<file path="config.mk">
export PLATFORM = ihp-sg13g2
export DESIGN_NAME = spi_flash_responder
export DESIGN_NICKNAME = d
export VERILOG_FILES = /design/src/rtl/luks_spi_pkg.sv /design/src/rtl/spi_slave_sync.sv /design/src/rtl/spi_flash_responder.sv
export SDC_FILE = /design/constraint.sdc
export NUM_CORES = 1
export LEC_CHECK = 0
export BUFFER_PORTS_ARGS = -buffer_cell sg13g2_buf_2
export CAP_MARGIN = 5
export CORE_UTILIZATION = 35
export CTS_BUF_LIST = sg13g2_buf_4 sg13g2_buf_8
export CTS_CLUSTER_DIAMETER = 150
export DETAILED_ROUTE_END_ITERATION = 8
export GPL_ROUTABILITY_DRIVEN = 0
export GPL_TIMING_DRIVEN = 0
export PLACE_DENSITY = 0.51
export SETUP_SLACK_MARGIN = 0.1
export SYNTH_ARGS = -nofsm -noshare
export SYNTH_HDL_FRONTEND = slang
export SYNTH_HIERARCHICAL = 1
export SYNTH_SLANG_ARGS = --single-unit
</file>
<file path="constraint.sdc">
create_clock -name clk -period 1.5 [get_ports clk]
set_input_delay 0 -clock clk [delete_from_list [all_inputs] [get_ports clk]]
set_output_delay 0 -clock clk [all_outputs]
set_load 0.03 [all_outputs]
</file>
<file path="src/rtl/luks_spi_pkg.sv">
// Shared types and constants for the SPI responder/emulator blocks.
package luks_spi_pkg;

    typedef enum logic [2:0] {
        IDLE   = 3'd0,
        CMD    = 3'd1,
        ADDR   = 3'd2,
        DATA   = 3'd3,
        IGNORE = 3'd4
    } flash_resp_state_t;

    localparam logic [7:0] FLASH_CMD_READ = 8'h03;
    localparam int         CMD_BITS       = 8;
    localparam int         ADDR_BITS      = 24;

    // Next sequential byte address; the 24-bit add wraps 0xFFFFFF to 0x000000.
    function automatic logic [ADDR_BITS-1:0] addr_next(input logic [ADDR_BITS-1:0] addr);
        return addr + 24'd1;
    endfunction

endpackage

</file>
<file path="src/rtl/spi_slave_sync.sv">
// Synchronizes the SPI slave inputs into clk and derives sclk edge strobes.
// All outputs are registered and mutually aligned, so csb_s/mosi_s describe
// the same sample point as sclk_rise/sclk_fall.
module spi_slave_sync #(
    parameter int SYNC_STAGES = 2
) (
    input  logic clk,
    input  logic rstn,
    input  logic sclk,
    input  logic csb,
    input  logic mosi,
    output logic sclk_rise,
    output logic sclk_fall,
    output logic csb_s,
    output logic mosi_s
);

    logic [SYNC_STAGES-1:0] sclk_sync_r;
    logic [SYNC_STAGES-1:0] csb_sync_r;
    logic [SYNC_STAGES-1:0] mosi_sync_r;
    logic                   sclk_prev_r;
    logic                   rise_r;
    logic                   fall_r;
    logic                   csb_r;
    logic                   mosi_r;

    // Metastability chains; csb idles deasserted (high) out of reset.
    always_ff @(posedge clk or negedge rstn) begin
        if (!rstn) begin
            sclk_sync_r <= {SYNC_STAGES{1'b0}};
            csb_sync_r  <= {SYNC_STAGES{1'b1}};
            mosi_sync_r <= {SYNC_STAGES{1'b0}};
        end else begin
            sclk_sync_r[0] <= sclk;
            csb_sync_r[0]  <= csb;
            mosi_sync_r[0] <= mosi;
            for (int i = 1; i < SYNC_STAGES; i++) begin
                sclk_sync_r[i] <= sclk_sync_r[i-1];
                csb_sync_r[i]  <= csb_sync_r[i-1];
                mosi_sync_r[i] <= mosi_sync_r[i-1];
            end
        end
    end

    // Edge detect on synchronized sclk plus matching delay on csb and mosi.
    always_ff @(posedge clk or negedge rstn) begin
        if (!rstn) begin
            sclk_prev_r <= 1'b0;
            rise_r      <= 1'b0;
            fall_r      <= 1'b0;
            csb_r       <= 1'b1;
            mosi_r      <= 1'b0;
        end else begin
            sclk_prev_r <= sclk_sync_r[SYNC_STAGES-1];
            rise_r      <= sclk_sync_r[SYNC_STAGES-1] & ~sclk_prev_r;
            fall_r      <= ~sclk_sync_r[SYNC_STAGES-1] & sclk_prev_r;
            csb_r       <= csb_sync_r[SYNC_STAGES-1];
            mosi_r      <= mosi_sync_r[SYNC_STAGES-1];
        end
    end

    assign sclk_rise = rise_r;
    assign sclk_fall = fall_r;
    assign csb_s     = csb_r;
    assign mosi_s    = mosi_r;

endmodule

</file>
<file path="src/rtl/spi_flash_responder.sv">
// Read-only serial flash emulator: answers mode-0 READ (0x03) frames from a
// byte-wide memory port with one-byte prefetch at each byte boundary.
module spi_flash_responder
    import luks_spi_pkg::*;
#(
    parameter int SYNC_STAGES = 2
) (
    input  logic        clk,
    input  logic        rstn,
    input  logic        sclk,
    input  logic        csb,
    input  logic        mosi,
    output logic        miso,
    output logic        mem_rd,
    output logic [23:0] mem_addr,
    input  logic [7:0]  mem_data,
    output logic        busy,
    output logic        bad_cmd
);

    localparam logic [4:0] CMD_LAST  = 5'(CMD_BITS - 1);
    localparam logic [4:0] ADDR_LAST = 5'(ADDR_BITS - 1);

    logic sclk_rise_s;
    logic sclk_fall_s;
    logic csb_s;
    logic mosi_s;

    flash_resp_state_t state_r, state_n;
    logic [4:0]  bit_cnt_r, bit_cnt_n;
    logic [23:0] shift_r, shift_n;
    logic [7:0]  tx_r, tx_n;
    logic        miso_r, miso_n;
    logic        mem_rd_r, mem_rd_n;
    logic [23:0] mem_addr_r, mem_addr_n;
    logic        bad_cmd_r, bad_cmd_n;
    logic        busy_r;
    logic        load_r, load_n;
    logic [23:0] rx_word_s;

    spi_slave_sync #(
        .SYNC_STAGES (SYNC_STAGES)
    ) u_sync (
        .clk       (clk),
        .rstn      (rstn),
        .sclk      (sclk),
        .csb       (csb),
        .mosi      (mosi),
        .sclk_rise (sclk_rise_s),
        .sclk_fall (sclk_fall_s),
        .csb_s     (csb_s),
        .mosi_s    (mosi_s)
    );

    // Receive shift value including the bit sampled on this rise.
    assign rx_word_s = {shift_r[22:0], mosi_s};

    // Next-state and datapath update; csb high overrides everything.
    always_comb begin
        state_n    = state_r;
        bit_cnt_n  = bit_cnt_r;
        shift_n    = shift_r;
        tx_n       = tx_r;
        miso_n     = miso_r;
        mem_rd_n   = 1'b0;
        mem_addr_n = mem_addr_r;
        bad_cmd_n  = 1'b0;
        load_n     = 1'b0;

        if (csb_s) begin
            // Frame ended: drop partial bits and any in-flight prefetch.
            state_n   = IDLE;
            bit_cnt_n = 5'd0;
            shift_n   = 24'd0;
            tx_n      = 8'd0;
            miso_n    = 1'b0;
        end else begin
            // Read data returns the cycle after mem_rd; capture it then.
            load_n = mem_rd_r;
            if (load_r) begin
                tx_n = mem_data;
            end else begin
                tx_n = tx_r;
            end

            case (state_r)
                IDLE: begin
                    state_n   = CMD;
                    bit_cnt_n = 5'd0;
                    shift_n   = 24'd0;
                    miso_n    = 1'b0;
                end
                CMD: begin
                    miso_n = 1'b0;
                    if (sclk_rise_s) begin
                        shift_n = rx_word_s;
                        if (bit_cnt_r == CMD_LAST) begin
                            bit_cnt_n = 5'd0;
                            if (rx_word_s[7:0] == FLASH_CMD_READ) begin
                                state_n = ADDR;
                            end else begin
                                state_n   = IGNORE;
                                bad_cmd_n = 1'b1;
                            end
                        end else begin
                            bit_cnt_n = bit_cnt_r + 5'd1;
                        end
                    end else begin
                        shift_n = shift_r;
                    end
                end
                ADDR: begin
                    miso_n = 1'b0;
                    if (sclk_rise_s) begin
                        shift_n = rx_word_s;
                        if (bit_cnt_r == ADDR_LAST) begin
                            bit_cnt_n  = 5'd0;
                            state_n    = DATA;
                            mem_rd_n   = 1'b1;
                            mem_addr_n = rx_word_s;
                        end else begin
                            bit_cnt_n = bit_cnt_r + 5'd1;
                        end
                    end else begin
                        shift_n = shift_r;
                    end
                end
                DATA: begin
                    if (sclk_rise_s) begin
                        // Last bit of a byte sampled: fetch the following byte.
                        if (bit_cnt_r[2:0] == 3'd7) begin
                            bit_cnt_n  = 5'd0;
                            mem_rd_n   = 1'b1;
                            mem_addr_n = addr_next(mem_addr_r);
                        end else begin
                            bit_cnt_n = bit_cnt_r + 5'd1;
                        end
                    end else if (sclk_fall_s) begin
                        miso_n = tx_r[7];
                        tx_n   = {tx_r[6:0], 1'b0};
                    end else begin
                        miso_n = miso_r;
                    end
                end
                IGNORE: begin
                    miso_n = 1'b0;
                end
                default: begin
                    state_n   = IDLE;
                    bit_cnt_n = 5'd0;
                    miso_n    = 1'b0;
                end
            endcase
        end
    end

    // State, counters, shift registers and registered outputs.
    always_ff @(posedge clk or negedge rstn) begin
        if (!rstn) begin
            state_r    <= IDLE;
            bit_cnt_r  <= 5'd0;
            shift_r    <= 24'd0;
            tx_r       <= 8'd0;
            miso_r     <= 1'b0;
            mem_rd_r   <= 1'b0;
            mem_addr_r <= 24'd0;
            bad_cmd_r  <= 1'b0;
            busy_r     <= 1'b0;
            load_r     <= 1'b0;
        end else begin
            state_r    <= state_n;
            bit_cnt_r  <= bit_cnt_n;
            shift_r    <= shift_n;
            tx_r       <= tx_n;
            miso_r     <= miso_n;
            mem_rd_r   <= mem_rd_n;
            mem_addr_r <= mem_addr_n;
            bad_cmd_r  <= bad_cmd_n;
            busy_r     <= ~csb_s;
            load_r     <= load_n;
        end
    end

    assign miso     = miso_r;
    assign mem_rd   = mem_rd_r;
    assign mem_addr = mem_addr_r;
    assign busy     = busy_r;
    assign bad_cmd  = bad_cmd_r;

endmodule

</file>
<file path="ihp-sg13g2_excerpts/config.mk">
# Excerpt of ihp-sg13g2/config.mk
# The design's config.mk overrides what is set with ?=.
export DONT_USE_CELLS += \
sg13g2_lgcp_1 \
sg13g2_sighold \
sg13g2_slgcp_1 \
sg13g2_dfrbp_2
export IO_PLACER_V ?= Metal2
export IO_PLACER_H ?= Metal3
export CORE_MARGIN ?= 17.5
export PLACE_DENSITY ?= 0.65
export MIN_ROUTING_LAYER    ?= Metal2
export MAX_ROUTING_LAYER    ?= Metal5
</file>
<file path="ihp-sg13g2_excerpts/tech.lef">
# Excerpt of ihp-sg13g2/lef/sg13g2_tech.lef
LAYER Metal2
  TYPE ROUTING ;
  DIRECTION VERTICAL ;
  PITCH 0.48 ;
  WIDTH 0.20 ;
END Metal2
LAYER Metal3
  TYPE ROUTING ;
  DIRECTION HORIZONTAL ;
  PITCH 0.42 ;
  WIDTH 0.20 ;
END Metal3
LAYER Metal4
  TYPE ROUTING ;
  DIRECTION VERTICAL ;
  PITCH 0.48 ;
  WIDTH 0.20 ;
END Metal4
LAYER Metal5
  TYPE ROUTING ;
  DIRECTION HORIZONTAL ;
  PITCH 0.42 ;
  WIDTH 0.20 ;
END Metal5
# Excerpt of ihp-sg13g2/lef/sg13g2_stdcell.lef
SITE CoreSite
  CLASS CORE ;
  SIZE 0.48 BY 3.78 ;
END CoreSite
</file>
<file path="ihp-sg13g2_excerpts/setRC.tcl">
# Excerpt of ihp-sg13g2/setRC.tcl
# kohm/um and pF/um, for estimates until the routed wires are extracted.
set_layer_rc -layer Metal2 -resistance 2.53519E-03 -capacitance 1.69121E-04
set_layer_rc -layer Metal3 -resistance 1.54329E-03 -capacitance 1.82832E-04
set_layer_rc -layer Metal4 -resistance 6.31424E-04 -capacitance 1.66454E-04
set_layer_rc -layer Metal5 -resistance 6.84051E-04 -capacitance 8.57431E-05
set_wire_rc -signal -resistance 2.07259E-03 -capacitance 1.73072E-04
set_wire_rc -clock -resistance 2.48603E-03 -capacitance 1.44812E-04
</file>
<file path="ihp-sg13g2_excerpts/cells.lib">
/* An excerpt, not the whole library; the values are those that the flow read. It holds, for a
   selection of cell families, the type with the most total area after synthesis (run 1). It also
   covers part of the worst setup path after synthesis (run 1). Some of that path's arcs have their
   delay table, with only the index points near the path's slews and loads. The other tables are
   samples, cut to their first index points. Other cells, attributes and tables are omitted. */
/* ihp-sg13g2/lib/sg13g2_stdcell_typ_1p20V_25C.lib */
library (sg13g2_stdcell_typ_1p20V_25C) {
  delay_model : table_lookup;
  capacitive_load_unit (1,pf);
  leakage_power_unit : "1pW";
  time_unit : "1ns";
  voltage_unit : "1V";
  nom_temperature : 25;
  nom_voltage : 1.2;
  operating_conditions (sg13g2_stdcell_typ_1p20V_25C) {
    process : 1;
    temperature : 25;
    voltage : 1.2;
  }
  lu_table_template (TIMING_DELAY_7x7ds1) {
    variable_1 : input_net_transition;
    variable_2 : total_output_net_capacitance;
  }
  power_lut_template (passive_POWER_7x1ds1) {
    variable_1 : input_transition_time;
  }
  cell (sg13g2_a21oi_1) {
    area : 9.072;
    cell_leakage_power : 114.477;
    pin (Y) {
      direction : "output";
      function : "!((A1*A2)+B1)";
    }
    pin (A1) {
      direction : "input";
      capacitance : 0.00301392;
    }
    pin (A2) {
      direction : "input";
      capacitance : 0.00304949;
    }
    pin (B1) {
      direction : "input";
      capacitance : 0.00287829;
    }
  }
  cell (sg13g2_dfrbpq_1) {
    area : 48.9888;
    cell_leakage_power : 510.516;
    pin (Q) {
      direction : "output";
      function : "IQ";
      timing () {
        related_pin : "CLK";
        timing_sense : non_unate;
        timing_type : rising_edge;
        cell_rise (TIMING_DELAY_7x7ds1) {
          index_1 ("0.0186, 0.0966");
          index_2 ("0.039, 0.0648");
          values ( \
            "0.264872, 0.336742", \
            "0.303134, 0.374646" \
          );
        }
      }
    }
    pin (CLK) {
      direction : "input";
      capacitance : 0.00276968;
      internal_power () {
        rise_power (passive_POWER_7x1ds1) {
          index_1 ("0.0186, 0.0966, 0.174");
          values ( \
            "0.0110468, 0.0106605, 0.0106869" \
          );
        }
      }
    }
    pin (D) {
      direction : "input";
      capacitance : 0.00141962;
    }
    pin (RESET_B) {
      direction : "input";
      capacitance : 0.00508666;
    }
    ff (IQ,IQN) {
      clear : "RESET_B'";
      clocked_on : "CLK";
      next_state : "D";
    }
  }
  cell (sg13g2_nand3_1) {
    area : 9.072;
    cell_leakage_power : 87.1848;
    pin (Y) {
      direction : "output";
      function : "!(A*B*C)";
      timing () {
        related_pin : "A";
        timing_sense : negative_unate;
        timing_type : combinational;
        cell_fall (TIMING_DELAY_7x7ds1) {
          index_1 ("0.0966, 0.174, 0.3294");
          index_2 ("0.001, 0.0234");
          values ( \
            "0.0694206, 0.217081", \
            "0.0856332, 0.252329", \
            "0.108146, 0.311207" \
          );
        }
      }
    }
    pin (A) {
      direction : "input";
      capacitance : 0.00287977;
    }
    pin (B) {
      direction : "input";
      capacitance : 0.00300949;
    }
    pin (C) {
      direction : "input";
      capacitance : 0.00297917;
    }
  }
  cell (sg13g2_nor2_1) {
    area : 7.2576;
    cell_leakage_power : 82.9235;
    pin (Y) {
      direction : "output";
      function : "!(A+B)";
    }
    pin (A) {
      direction : "input";
      capacitance : 0.00304068;
    }
    pin (B) {
      direction : "input";
      capacitance : 0.00291906;
    }
  }
  cell (sg13g2_nor3_2) {
    area : 16.3296;
    pin (Y) {
      direction : "output";
      function : "!(A+B+C)";
      timing () {
        related_pin : "B";
        timing_sense : negative_unate;
        timing_type : combinational;
        cell_rise (TIMING_DELAY_7x7ds1) {
          index_1 ("0.0186, 0.0966");
          index_2 ("0.001, 0.0468");
          values ( \
            "0.0646975, 0.269395", \
            "0.0892436, 0.298488" \
          );
        }
      }
    }
    pin (A) {
      direction : "input";
      capacitance : 0.00575969;
    }
    pin (B) {
      direction : "input";
      capacitance : 0.0057518;
    }
    pin (C) {
      direction : "input";
      capacitance : 0.00557185;
    }
  }
  cell (sg13g2_o21ai_1) {
    area : 9.072;
    cell_leakage_power : 126.64;
    pin (Y) {
      direction : "output";
      function : "!((A1+A2)*B1)";
    }
    pin (A1) {
      direction : "input";
      capacitance : 0.00337155;
    }
    pin (A2) {
      direction : "input";
      capacitance : 0.0033406;
    }
    pin (B1) {
      direction : "input";
      capacitance : 0.00320963;
    }
  }
  cell (sg13g2_or4_1) {
    area : 14.5152;
    pin (X) {
      direction : "output";
      function : "(A+B+C+D)";
      timing () {
        related_pin : "D";
        timing_sense : positive_unate;
        timing_type : combinational;
        cell_fall (TIMING_DELAY_7x7ds1) {
          index_1 ("0.0186, 0.0966, 0.174, 0.3294");
          index_2 ("0.001, 0.0234");
          values ( \
            "0.140717, 0.227439", \
            "0.166576, 0.253652", \
            "0.190548, 0.278023", \
            "0.228767, 0.317814" \
          );
        }
      }
    }
    pin (A) {
      direction : "input";
      capacitance : 0.00258785;
    }
    pin (B) {
      direction : "input";
      capacitance : 0.00249715;
    }
    pin (C) {
      direction : "input";
      capacitance : 0.00246439;
    }
    pin (D) {
      direction : "input";
      capacitance : 0.00238229;
    }
  }
}
</file>
**The excerpt's cells in the synthesized netlist (run 1)**

Instances and area:

| library cell | count | area (µm²) |
|---|---|---|
| dfrbpq_1 | 79 | 3870.1 |
| o21ai_1 | 65 | 589.7 |
| nand3_1 | 44 | 399.2 |
| a21oi_1 | 38 | 344.7 |
| nor2_1 | 29 | 210.5 |
| or4_1 | 3 | 43.5 |
| nor3_2 | 1 | 16.3 |
| types not in the excerpt (26) | 191 | 1861.3 |
| total | 450 | 7335.3 |

**Slew, load and delay along the worst setup path after synthesis (run 1)**

No wires, ideal clock.

- Path type: register to register
- Launch clock arrival: 0.0000 ns

Arc by arc:

| library cell | pins | edges | input slew (ns) | fanout | load (pF) | cell delay (ns) |
|---|---|---|---|---|---|---|
| dfrbpq_1 | CLK->Q | rise->rise | 0.0000 | 8 | 0.0497 | 0.2856 |
| nand3_1 | A->Y | rise->fall | 0.2086 | 1 | 0.0022 | 0.1003 |
| buf_1 | A->X | fall->fall | 0.0757 | 7 | 0.0237 | 0.1336 |
| nor3_2 | B->Y | fall->rise | 0.0811 | 5 | 0.0139 | 0.1433 |
| nand4_1 | C->Y | rise->fall | 0.1320 | 3 | 0.0080 | 0.1708 |
| or4_1 | D->X | fall->fall | 0.1375 | 1 | 0.0029 | 0.1866 |
| nand4_1 | D->Y | fall->rise | 0.0426 | 1 | 0.0014 | 0.0457 |

- Arrival: 1.0659 ns
- Data required time: 1.3783 ns
- Slack: 0.3124 ns

==> impl_metrics.ini, run 1 <==
[flow_run]
max-cap-violations = 0

[timing]
finalClockSkew_ns = 0.00433
totalNegativeSetupSlack_ns = 0
number_of_pins_exceeding_their_max_slew_limit_in_the_final_report = 0
timing.final.hold_violations = 0
relSlewSlack = 0.878
drv_fanout = 1
max_clock_freq_ghz = 0.692
finalWorstPathRequiredPeriod_ns = 1.45
finalSetupViolCount = 0
layout_worst_path_cycle_share = 0.964
hold-worst-slack_ns = 0.0431
rsz0062_at_grt = true
actual_slew_at_the_worst_max_slew_pin_ns = 0.306

[detailed_routing]
route.detailed.drc = 0
vias_per_cell = 6.44
drt.antenna.violating_nets = 0
first_iter_violations = 211
drt_wl_total_mm = 16.1
routed-via-count = 3722
drt_first_pass_iters = 4
wire_per_inst_microns = 27.9

[floorplan]
floorplan.core_area_sq_mm = 0.0202
dieArea_sq_mm = 0.0323
tap-cell-count = 0
placementRows = 37
die_width_microns = 180
num_io_pins = 41
die_h_microns = 180
initial_core_util = 0.363

[final_layout]
syn_to_final_growth_pct = 24.6
mostFrequentLayoutCells = 79 x dfrbpq_1, 65 x o21ai_1, 60 x buf_2
layout.cells.most_common = dfrbpq_1
post_layout_nonfiller_instances = 578
layout-drive-gt1-share = 0.208
design.final.nets = 592
nFillCells = 1222
final_core_util = 0.452
ant_diodes = 0

[clock_tree]
clock_sinks = 79
cts_tree = built
cts.path.max_buffers = 2
worst_skew_late_latency_ns = 0.23
number_of_buffers_added_by_the_clock_tree_synthesis_step = 17
clk_pin_slew_ns = 0.03
cts.root.buffer_cell = buf_8
htree_num_levels = 4

[placement]
dp_hpwl_mm = 12.1
dpl.cell_count = 529
place.port_buffers = 40

[global_route]
first_global_vias = 3724
maximum_number_of_pins_on_one_net_before_global_route_repair = 17
grt_pass1_wl_mm = 25.1
grt_remaining_overflow = 0
antenna_violations_before_repair = 0
grt_usage = 0.0697

[yosys]
area_fraction_in_compound_gates_after_synthesis = 0.154
synth-seq-cells = 79
yosys-mux-area-fraction = 0.00742
synth_simple_gate_area_share = 0.233
synthTopCellsByArea = dfrbpq_1 53%, o21ai_1 8.0%, nand3_1 5.4%
ys_warn_count = 4
netlist-cell-type-count = 33
synth.avg_cell_area_sq_um = 16.3
synthesis.nets = 463
postSynthCellCount = 450
mappedNetlistArea_sq_mm = 0.00734
sequential_to_total_area_share_from_yosys_stat = 0.528
yosysTopAreaCellShare = 0.528
yosys.area.top_type = dfrbpq_1
synth_xor_xnor_area_share = 0.00198
synth_comb_area_leader = simple AND/OR/NAND/NOR gates

[run_status]
violations = fanout limit
result_of_the_run = finished with violations

[setup_path]
required_ns = 1.60
worst_ep_arrival_time_ns = 1.55
crit_fanout = 3
worstSetupPathType = reg -> reg
setup_crit_start_kind = flip-flop
cp-end-kind = flip-flop

[hold_path]
hold_class = in -> reg

[pwr]
p_leak_nw = 746
power.density_cell_area_mw_per_mm2 = 480
fin_total_pwr_mw = 4.38
vdd_ir_drop_max_mv = 6.00
==> report_power, final <==
part	internal [mW]	total, mW	switching, mW
clock network	0.825	1.38	0.550
registers	2.86	2.87	0.00692
logic	0.0557	0.139	0.0829
total	3.74	4.38	0.639
==> worst paths after layout <==
check / start / end / slack [ns] / depth (start not counted)
worst max-delay path: bit_cnt_r[0] / state_r[2] / 0.05 / 13
worst min-delay path: mem_data[5] / tx_r[5] / 0.04 / 5
worst max register to register: bit_cnt_r[0] / state_r[2] / 0.05 / 13
worst min register to register: u_sync/mosi_sync_r[1] / u_sync/mosi_s / 0.19 / 0
max in group asynchronous: rstn / shift_r[20] / 0.69 / 4
min in group asynchronous: rstn / mem_addr[20] / 0.19 / 2
==> sequential cells by signal, summed over array words and instances, names as in the netlist, 2 cells and up <==
| name | cells |
|---|---|
| shift_r | 23 |
| mem_addr | 24 |
| bit_cnt_r | 5 |
| u_sync/csb_sync_r | 2 |
| u_sync/sclk_sync_r | 2 |
| tx_r | 8 |
| state_r | 3 |
| u_sync/mosi_sync_r | 2 |
==> kinds of logic (layout without fill, tap and decap cells) <==
family / after synthesis / after routing
simple gates: 180 / 180
buf+inv: 68 / 196
mux: 3 / 3
flops: 79 / 79
compound gates: 119 / 119
xor+xnor: 1 / 1
==> cell usage after synthesis, drive strengths merged <==
library cell  instances
a21o                  6
a21oi                39
a221oi                1
a22oi                 8
and2                  4
and3                 12
and4                  5
buf                  30
dfrbpq               79
inv                  38
mux2                  3
nand2                23
nand2b                5
nand3                44
nand3b                4
nand4                15
nor2                 30
nor2b                12
nor3                 14
nor4                  4
o21ai                65
or2                   4
or3                   1
or4                   3
xor2                  1
==> repair_timing <==
item | 4_1_cts | 5_1_grt
hold buffers | 4 | 0
setup buffers | 10 | 17
pin swaps | 5 | 18
setup endpoints to repair | 52 | 53
gates resized for setup | 28 | 43
hold endpoints to repair | 4 | 0
==> through the flow <==
stage / instance area, sq um / worst slack (ns)
after detailed placement: 7980 / -0.412
final: 9140 / 0.0547
after CTS: 8630 / 0.0467
after global placement: 7700 / 0.178
after global routing: 9140 / -0.0708
after floorplan: 7340 / 0.312
==> cell type report <==
type	instances	area, sq um	area share
sequential	79	3870	0.423
multi-input combinational	303	2980	0.326
timing repair buffer	110	1230	0.134
buffer	30	441	0.0482
clock buffer	17	401	0.0439
inverter	38	220	0.0240
clock inverter	1	5.44	0.000596
==> routing by layer <==
layer | track usage | up-vias | routed length [microns]
Metal5 | 0 | - | 0
Metal4 | 0.000699 | 0 | 357
Metal3 | 0.111 | 83 | 7410
Metal2 | 0.173 | 1744 | 8380
Metal1 | - | 1895 | -
==> worst max-delay path, stage by stage, from the launching register on <==
cell and delay (ns):
dfrbpq_1 0.19, buf_8 0.08, buf_16 0.06, nand4_1 0.13
buf_1 0.11, buf_1 0.06, buf_1 0.06, buf_1 0.06
buf_1 0.06, buf_2 0.08, nor4_2 0.12, nand2b_1 0.11
mux2_1 0.14, nor3_2 0.06
(Power assumes the default switching activity.)
==> inputs of run 2 (changes only) <==
CORE_ASPECT_RATIO = 1.2   (was not set)
SETUP_SLACK_MARGIN = 0.02   (was 0.1)
==> run 2 against run 1 <==
The run still ends with fanout limit unresolved. Core utilization shrank 1.9 points. Design area fell by 3.3%. Combinational power fell by 6%. Via count decreased by 2.6%. Sequential share of layout area up 1.5 points. Critical path type unchanged. Largest cell class unchanged. Highest routed layer is now Metal5.
==> impl_metrics.ini, run 2 (synthesis results as in run 1) <==
[run_status]
result_of_the_run = finished with violations
violations = fanout limit

[detailed_routing]
drt_wl_total_mm = 15.7
metal4WireLength_microns = 179
wire_per_inst_microns = 27.6
first_iter_violations = 167
drt.antenna.violating_nets = 0
routed-wl-metal3_mm = 7.10
vias_per_cell = 6.36
routed-via-count = 3626
route.detailed.drc = 0
wl_metal2_mm = 8.40
drt_first_pass_iters = 4

[placement]
place.port_buffers = 40
dp_hpwl_mm = 11.9
dpl.cell_count = 531

[setup_path]
worst_ep_arrival_time_ns = 1.49
setup_crit_start_kind = flip-flop
r2r_slack_ns = 0.09
worstSetupPathType = reg -> reg
setup.worst_path.end = mem_addr[17]
critical_path_startpoint = bit_cnt_r[0]
critical_path.reg2reg.endpoint = mem_addr[17]
worstRegToRegCells = 12
crit_fanout = 8
cp-end-kind = flip-flop
r2r_start = bit_cnt_r[0]
required_ns = 1.58

[floorplan]
die_h_microns = 194
die_width_microns = 167
num_io_pins = 41
dieArea_sq_mm = 0.0324
placementRows = 41
tap-cell-count = 0
initial_core_util = 0.360
floorplan.core_area_sq_mm = 0.0204

[final_layout]
layout-drive-gt1-share = 0.179
ant_diodes = 0
mostFrequentLayoutCells = 78 x dfrbpq_1, 65 x o21ai_1, 55 x buf_1
layout.cells.most_common = dfrbpq_1
syn_to_final_growth_pct = 20.5
post_layout_nonfiller_instances = 570
largest_register_ff_count = 24
seqCellArea_sq_mm = 0.00387
design.final.nets = 584
multi_input_comb_area_sq_mm = 0.00293
nFillCells = 1252

[clock_tree]
cts.path.max_buffers = 2
cts.root.buffer_cell = buf_8
htree_num_levels = 4
worst_skew_late_latency_ns = 0.23
cts_tree = built
clk_pin_slew_ns = 0.03
number_of_buffers_added_by_the_clock_tree_synthesis_step = 17
clock_sinks = 79

[timing]
hold-worst-slack_ns = 0.0394
finalWorstPathRequiredPeriod_ns = 1.41
drv_fanout = 1
finalSetupViolCount = 0
max_clock_freq_ghz = 0.709
number_of_pins_exceeding_their_max_slew_limit_in_the_final_report = 0
relSlewSlack = 0.896
finalClockSkew_ns = 0.00440
rsz0062_at_grt = true
timing.final.hold_violations = 0
actual_slew_at_the_worst_max_slew_pin_ns = 0.261
layout_worst_path_cycle_share = 0.940

[hold_path]
hold_class = in -> reg
whs_path_depth = 5

[global_route]
antenna_violations_before_repair = 0
grt_remaining_overflow = 0
first_global_vias = 3729
maximum_number_of_pins_on_one_net_before_global_route_repair = 17
grt_usage = 0.0688
grt_pass1_wl_mm = 24.7

[flow_run]
max-cap-violations = 0

[pwr]
vdd_ir_drop_max_mv = 8.46
power.density_cell_area_mw_per_mm2 = 494
p_leak_nw = 770
fin_total_pwr_mw = 4.37
## run 2: changes by cell type in the layout (fill, tap and decap cells not counted), moves of 2 or more
cell	previous run	this run
nor3_1	11	13
buf_1	52	55
a21oi_1	33	37
a21oi_2	6	2
buf_16	9	4
nor3_2	3	1
buf_2	60	54
## run 2: cell type report
cell class / instances / share of cell area
Buffer: 29 / 0.0396
Clock buffer: 17 / 0.0454
Clock inverter: 1 / 0.000616
Inverter: 38 / 0.0248
Multi-Input combinational cell: 303 / 0.332
Sequential cell: 79 / 0.438
Timing Repair Buffer: 103 / 0.120
## run 2: critical path, stage by stage (launching register included)
cell and delay (ns):
dfrbpq_2 0.19, buf_8 0.08, nand4_1 0.14, buf_1 0.11, a21o_1 0.10, or2_1 0.14
buf_8 0.10, inv_8 0.03, buf_16 0.07, buf_16 0.07, buf_16 0.07, nor2_2 0.03
nor4_2 0.15
## run 2: per-stage QoR
step / util / TNS [ns] / instance area [sq um] / setup slack, ns
after floorplan: - / 0 / 7340 / 0.312
after global placement: 0.378 / 0 / 7700 / 0.199
after detailed placement: 0.392 / -10.78 / 8000 / -0.433
after CTS: 0.423 / -0.0164 / 8610 / -0.0164
after global routing: 0.434 / 0 / 8840 / 0.00336
final: 0.434 / 0 / 8840 / 0.0900
## run 2: routing by layer
metal   vias up  GRT usage  share of wire
Metal5        -          0         0.0031
Metal1     1888          -              -
Metal2     1687      0.175           0.53
Metal4        4          0          0.011
Metal3       47      0.109           0.45
## run 2: worst min-delay path by stage
stage | startpoint | to | slack [ns]
finish | mem_data[6] | tx_r[6] | 0.04
CTS | mem_data[5] | tx_r[5] | 0.02
global route | mem_data[1] | tx_r[1] | 0.04
global placement | sclk | u_sync/sclk_sync_r[0] | 0.09
floorplan | mosi | u_sync/mosi_sync_r[0] | 0.03
detailed placement | sclk | u_sync/sclk_sync_r[0] | 0.09
## run 2: what timing repair did
| item | CTS | global route |
|---|---|---|
| hold buffers | 4 | 0 |
| setup buffers | 7 | 15 |
| pin swaps | 3 | 8 |
| endpoints found under the hold margin | 4 | 0 |
| endpoints found under the setup margin | 42 | 43 |
| gates resized for setup | 25 | 20 |
## run 2: power by group
group	total [mW]	internal (mW)	switching (mW)
Sequential	2.87	2.86	0.00744
Combinational	0.131	0.0496	0.0810
Clock	1.37	0.825	0.542
Total	4.37	3.74	0.630
==> inputs of run 3 (changes only) <==
PLACE_DENSITY = not set   (was 0.51)
==> run 3 against run 2 <==
The run still ends with fanout limit unresolved. Clock-buffer cell count did not move. Cell count fell by 1.1%. Design area fell by 1.3%. Core utilization fell by 0.54 points. Worst hold slack improved by 0.0091 ns. Via count rose by 3.0%. Fmax rose by 1.6%. Power barely moved.
==> impl_metrics.ini, run 3 (synthesis results as in run 1) <==
[run_status]
result_of_the_run = finished with violations
violations = fanout limit

[final_layout]
ant_diodes = 0
mostFrequentLayoutCells = 79 x dfrbpq_1, 65 x o21ai_1, 56 x buf_2
largest_register_ff_count = 24
layout-drive-gt1-share = 0.186
multi_input_comb_area_sq_mm = 0.00294
nFillCells = 1255
post_layout_nonfiller_instances = 564
syn_to_final_growth_pct = 19.0
seqCellArea_sq_mm = 0.00387
layout.cells.most_common = dfrbpq_1
design.final.nets = 578

[global_route]
antenna_violations_before_repair = 0
grt_pass1_wl_mm = 24.9
first_global_vias = 3681
maximum_number_of_pins_on_one_net_before_global_route_repair = 17
grt_usage = 0.0689
grt_remaining_overflow = 0

[pwr]
switching_share = 0.144
comb_power_share = 0.030
p_leak_nw = 774
power.density_cell_area_mw_per_mm2 = 500
clkPwrFrac = 0.313
p_seq_frac = 0.657
net_sw_power_uw = 629
vdd_ir_drop_max_mv = 19.3
cellInternalPower_mw = 3.74

[setup_path]
critical_path.top_delay_family = buffers and inverters
setup_crit_start_kind = flip-flop
max_stage_delay_ns = 0.19
worst_ep_arrival_time_ns = 1.47
crit_fanout = 8
critPathMostFrequentCell = buf_8
cp_num_buf_inv = 7
critical-path-slowest-cell = dfrbpq_1
required_ns = 1.58
worstSetupPathType = reg -> reg
cp-end-kind = flip-flop
r2r_slack_ns = 0.11
critical_path.cell_chain = buf_8 -> buf_8 -> nand4_1 -> a21o_1 -> or2_1 -> buf_8 -> inv_8 -> buf_8 -> buf_8 -> buf_8 -> nor2_1 -> nor4_2

[timing]
finalClockSkew_ns = 0.00791
relSlewSlack = 0.891
rsz0062_at_grt = true
finalWorstPathRequiredPeriod_ns = 1.39
hold-worst-slack_ns = 0.0484
timing.final.hold_violations = 0
actual_slew_at_the_worst_max_slew_pin_ns = 0.274
max_clock_freq_ghz = 0.720
number_of_pins_exceeding_their_max_slew_limit_in_the_final_report = 0
drv_fanout = 1
totalNegativeSetupSlack_ns = 0
finalSetupViolCount = 0
layout_worst_path_cycle_share = 0.926

[clock_tree]
number_of_buffers_added_by_the_clock_tree_synthesis_step = 17
worst_skew_late_latency_ns = 0.23
cts_tree = built
clk_pin_slew_ns = 0.03
cts.path.max_buffers = 2
clock_sinks = 79
cts.root.buffer_cell = buf_8
htree_num_levels = 4

[placement]
place.port_buffers = 40
dp_hpwl_mm = 11.8
dpl.cell_count = 529

[detailed_routing]
vias_per_cell = 6.62
wire_per_inst_microns = 28.0
route.detailed.drc = 0
drt.antenna.violating_nets = 0
routed-via-count = 3736
first_iter_violations = 344
drt_first_pass_iters = 4
drt_wl_total_mm = 15.8

[floorplan]
placementRows = 41
initial_core_util = 0.360
die_h_microns = 194
floorplan.core_area_sq_mm = 0.0204
die_width_microns = 167
dieArea_sq_mm = 0.0324
tap-cell-count = 0
num_io_pins = 41

[hold_path]
hold_class = in -> reg

[flow_run]
max-cap-violations = 0
==> run 3: changes by cell type in the layout (fill, tap and decap cells not counted), moves of 2 or more <==
cell and change:
buf_8 +5, buf_2 +2, buf_16 -4, buf_1 -8
==> run 3: layout make-up <==
cell class / instances / share of cell area
Buffer: 30 / 0.0403
Clock buffer: 17 / 0.0459
Clock inverter: 1 / 0.000624
Inverter: 38 / 0.0254
Multi-Input combinational cell: 303 / 0.337
Sequential cell: 79 / 0.443
Timing Repair Buffer: 96 / 0.107
==> run 3: final timing paths <==
check / cells past startpoint / startpoint / endpoint
max: 12 / bit_cnt_r[0] / mem_addr[17]
min: 5 / mem_data[5] / tx_r[5]
max reg2reg: 12 / bit_cnt_r[0] / mem_addr[17]
min reg2reg: 0 / u_sync/csb_sync_r[1] / u_sync/csb_s
max in group asynchronous: 4 / rstn / mem_addr[18]
min in group asynchronous: 2 / rstn / shift_r[3]
==> run 3: power groups by stage <==
| stage | Clock [mW] | Sequential [mW] | Combinational (mW) |
|---|---|---|---|
| floorplan | 0 | 2.90 | 0.0474 |
| global placement | 0 | 2.90 | 0.0983 |
| detailed placement | 0 | 2.90 | 0.117 |
| CTS | 1.40 | 2.87 | 0.127 |
| global route | 1.47 | 2.87 | 0.144 |
| finish | 1.37 | 2.87 | 0.131 |
==> run 3: what timing repair did <==
item	in CTS	in global routing
endpoints found under the setup margin	46	50
setup buffers	8	8
hold buffers	4	0
resized for setup	21	21
pin swaps	2	6
hold endpoints to repair	4	0
==> run 3: metrics by stage <==
| stage | instance area (sq um) | utilization | power [mW] | worst slack (ns) |
|---|---|---|---|---|
| finish | 8730 | 0.428 | 4.37 | 0.112 |
| global route | 8730 | 0.428 | 4.48 | 0.00306 |
| detailed placement | 7980 | 0.392 | 3.01 | -0.381 |
| global placement | 7700 | 0.378 | 3.00 | 0.239 |
| CTS | 8590 | 0.421 | 4.39 | 0.00477 |
| floorplan | 7340 | - | 2.94 | 0.312 |
==> run 3: routing by layer <==
layer	vias up	wire, microns	part of all wire	track usage
Metal2	1707	8210	0.52	0.186
Metal1	1871	-	-	-
Metal3	158	6680	0.42	0.0990
Metal4	0	919	0.058	0.00246
Metal5	-	0	0	0
==> run 3: worst reg2reg max path: stages, from the launching register on <==
cell      delay, ns
dfrbpq_1       0.19
buf_8          0.07
buf_8          0.07
nand4_1        0.11
a21o_1         0.14
or2_1          0.13
buf_8          0.09
inv_8          0.03
buf_8          0.08
buf_8          0.07
buf_8          0.08
nor2_1         0.04
nor4_2         0.15
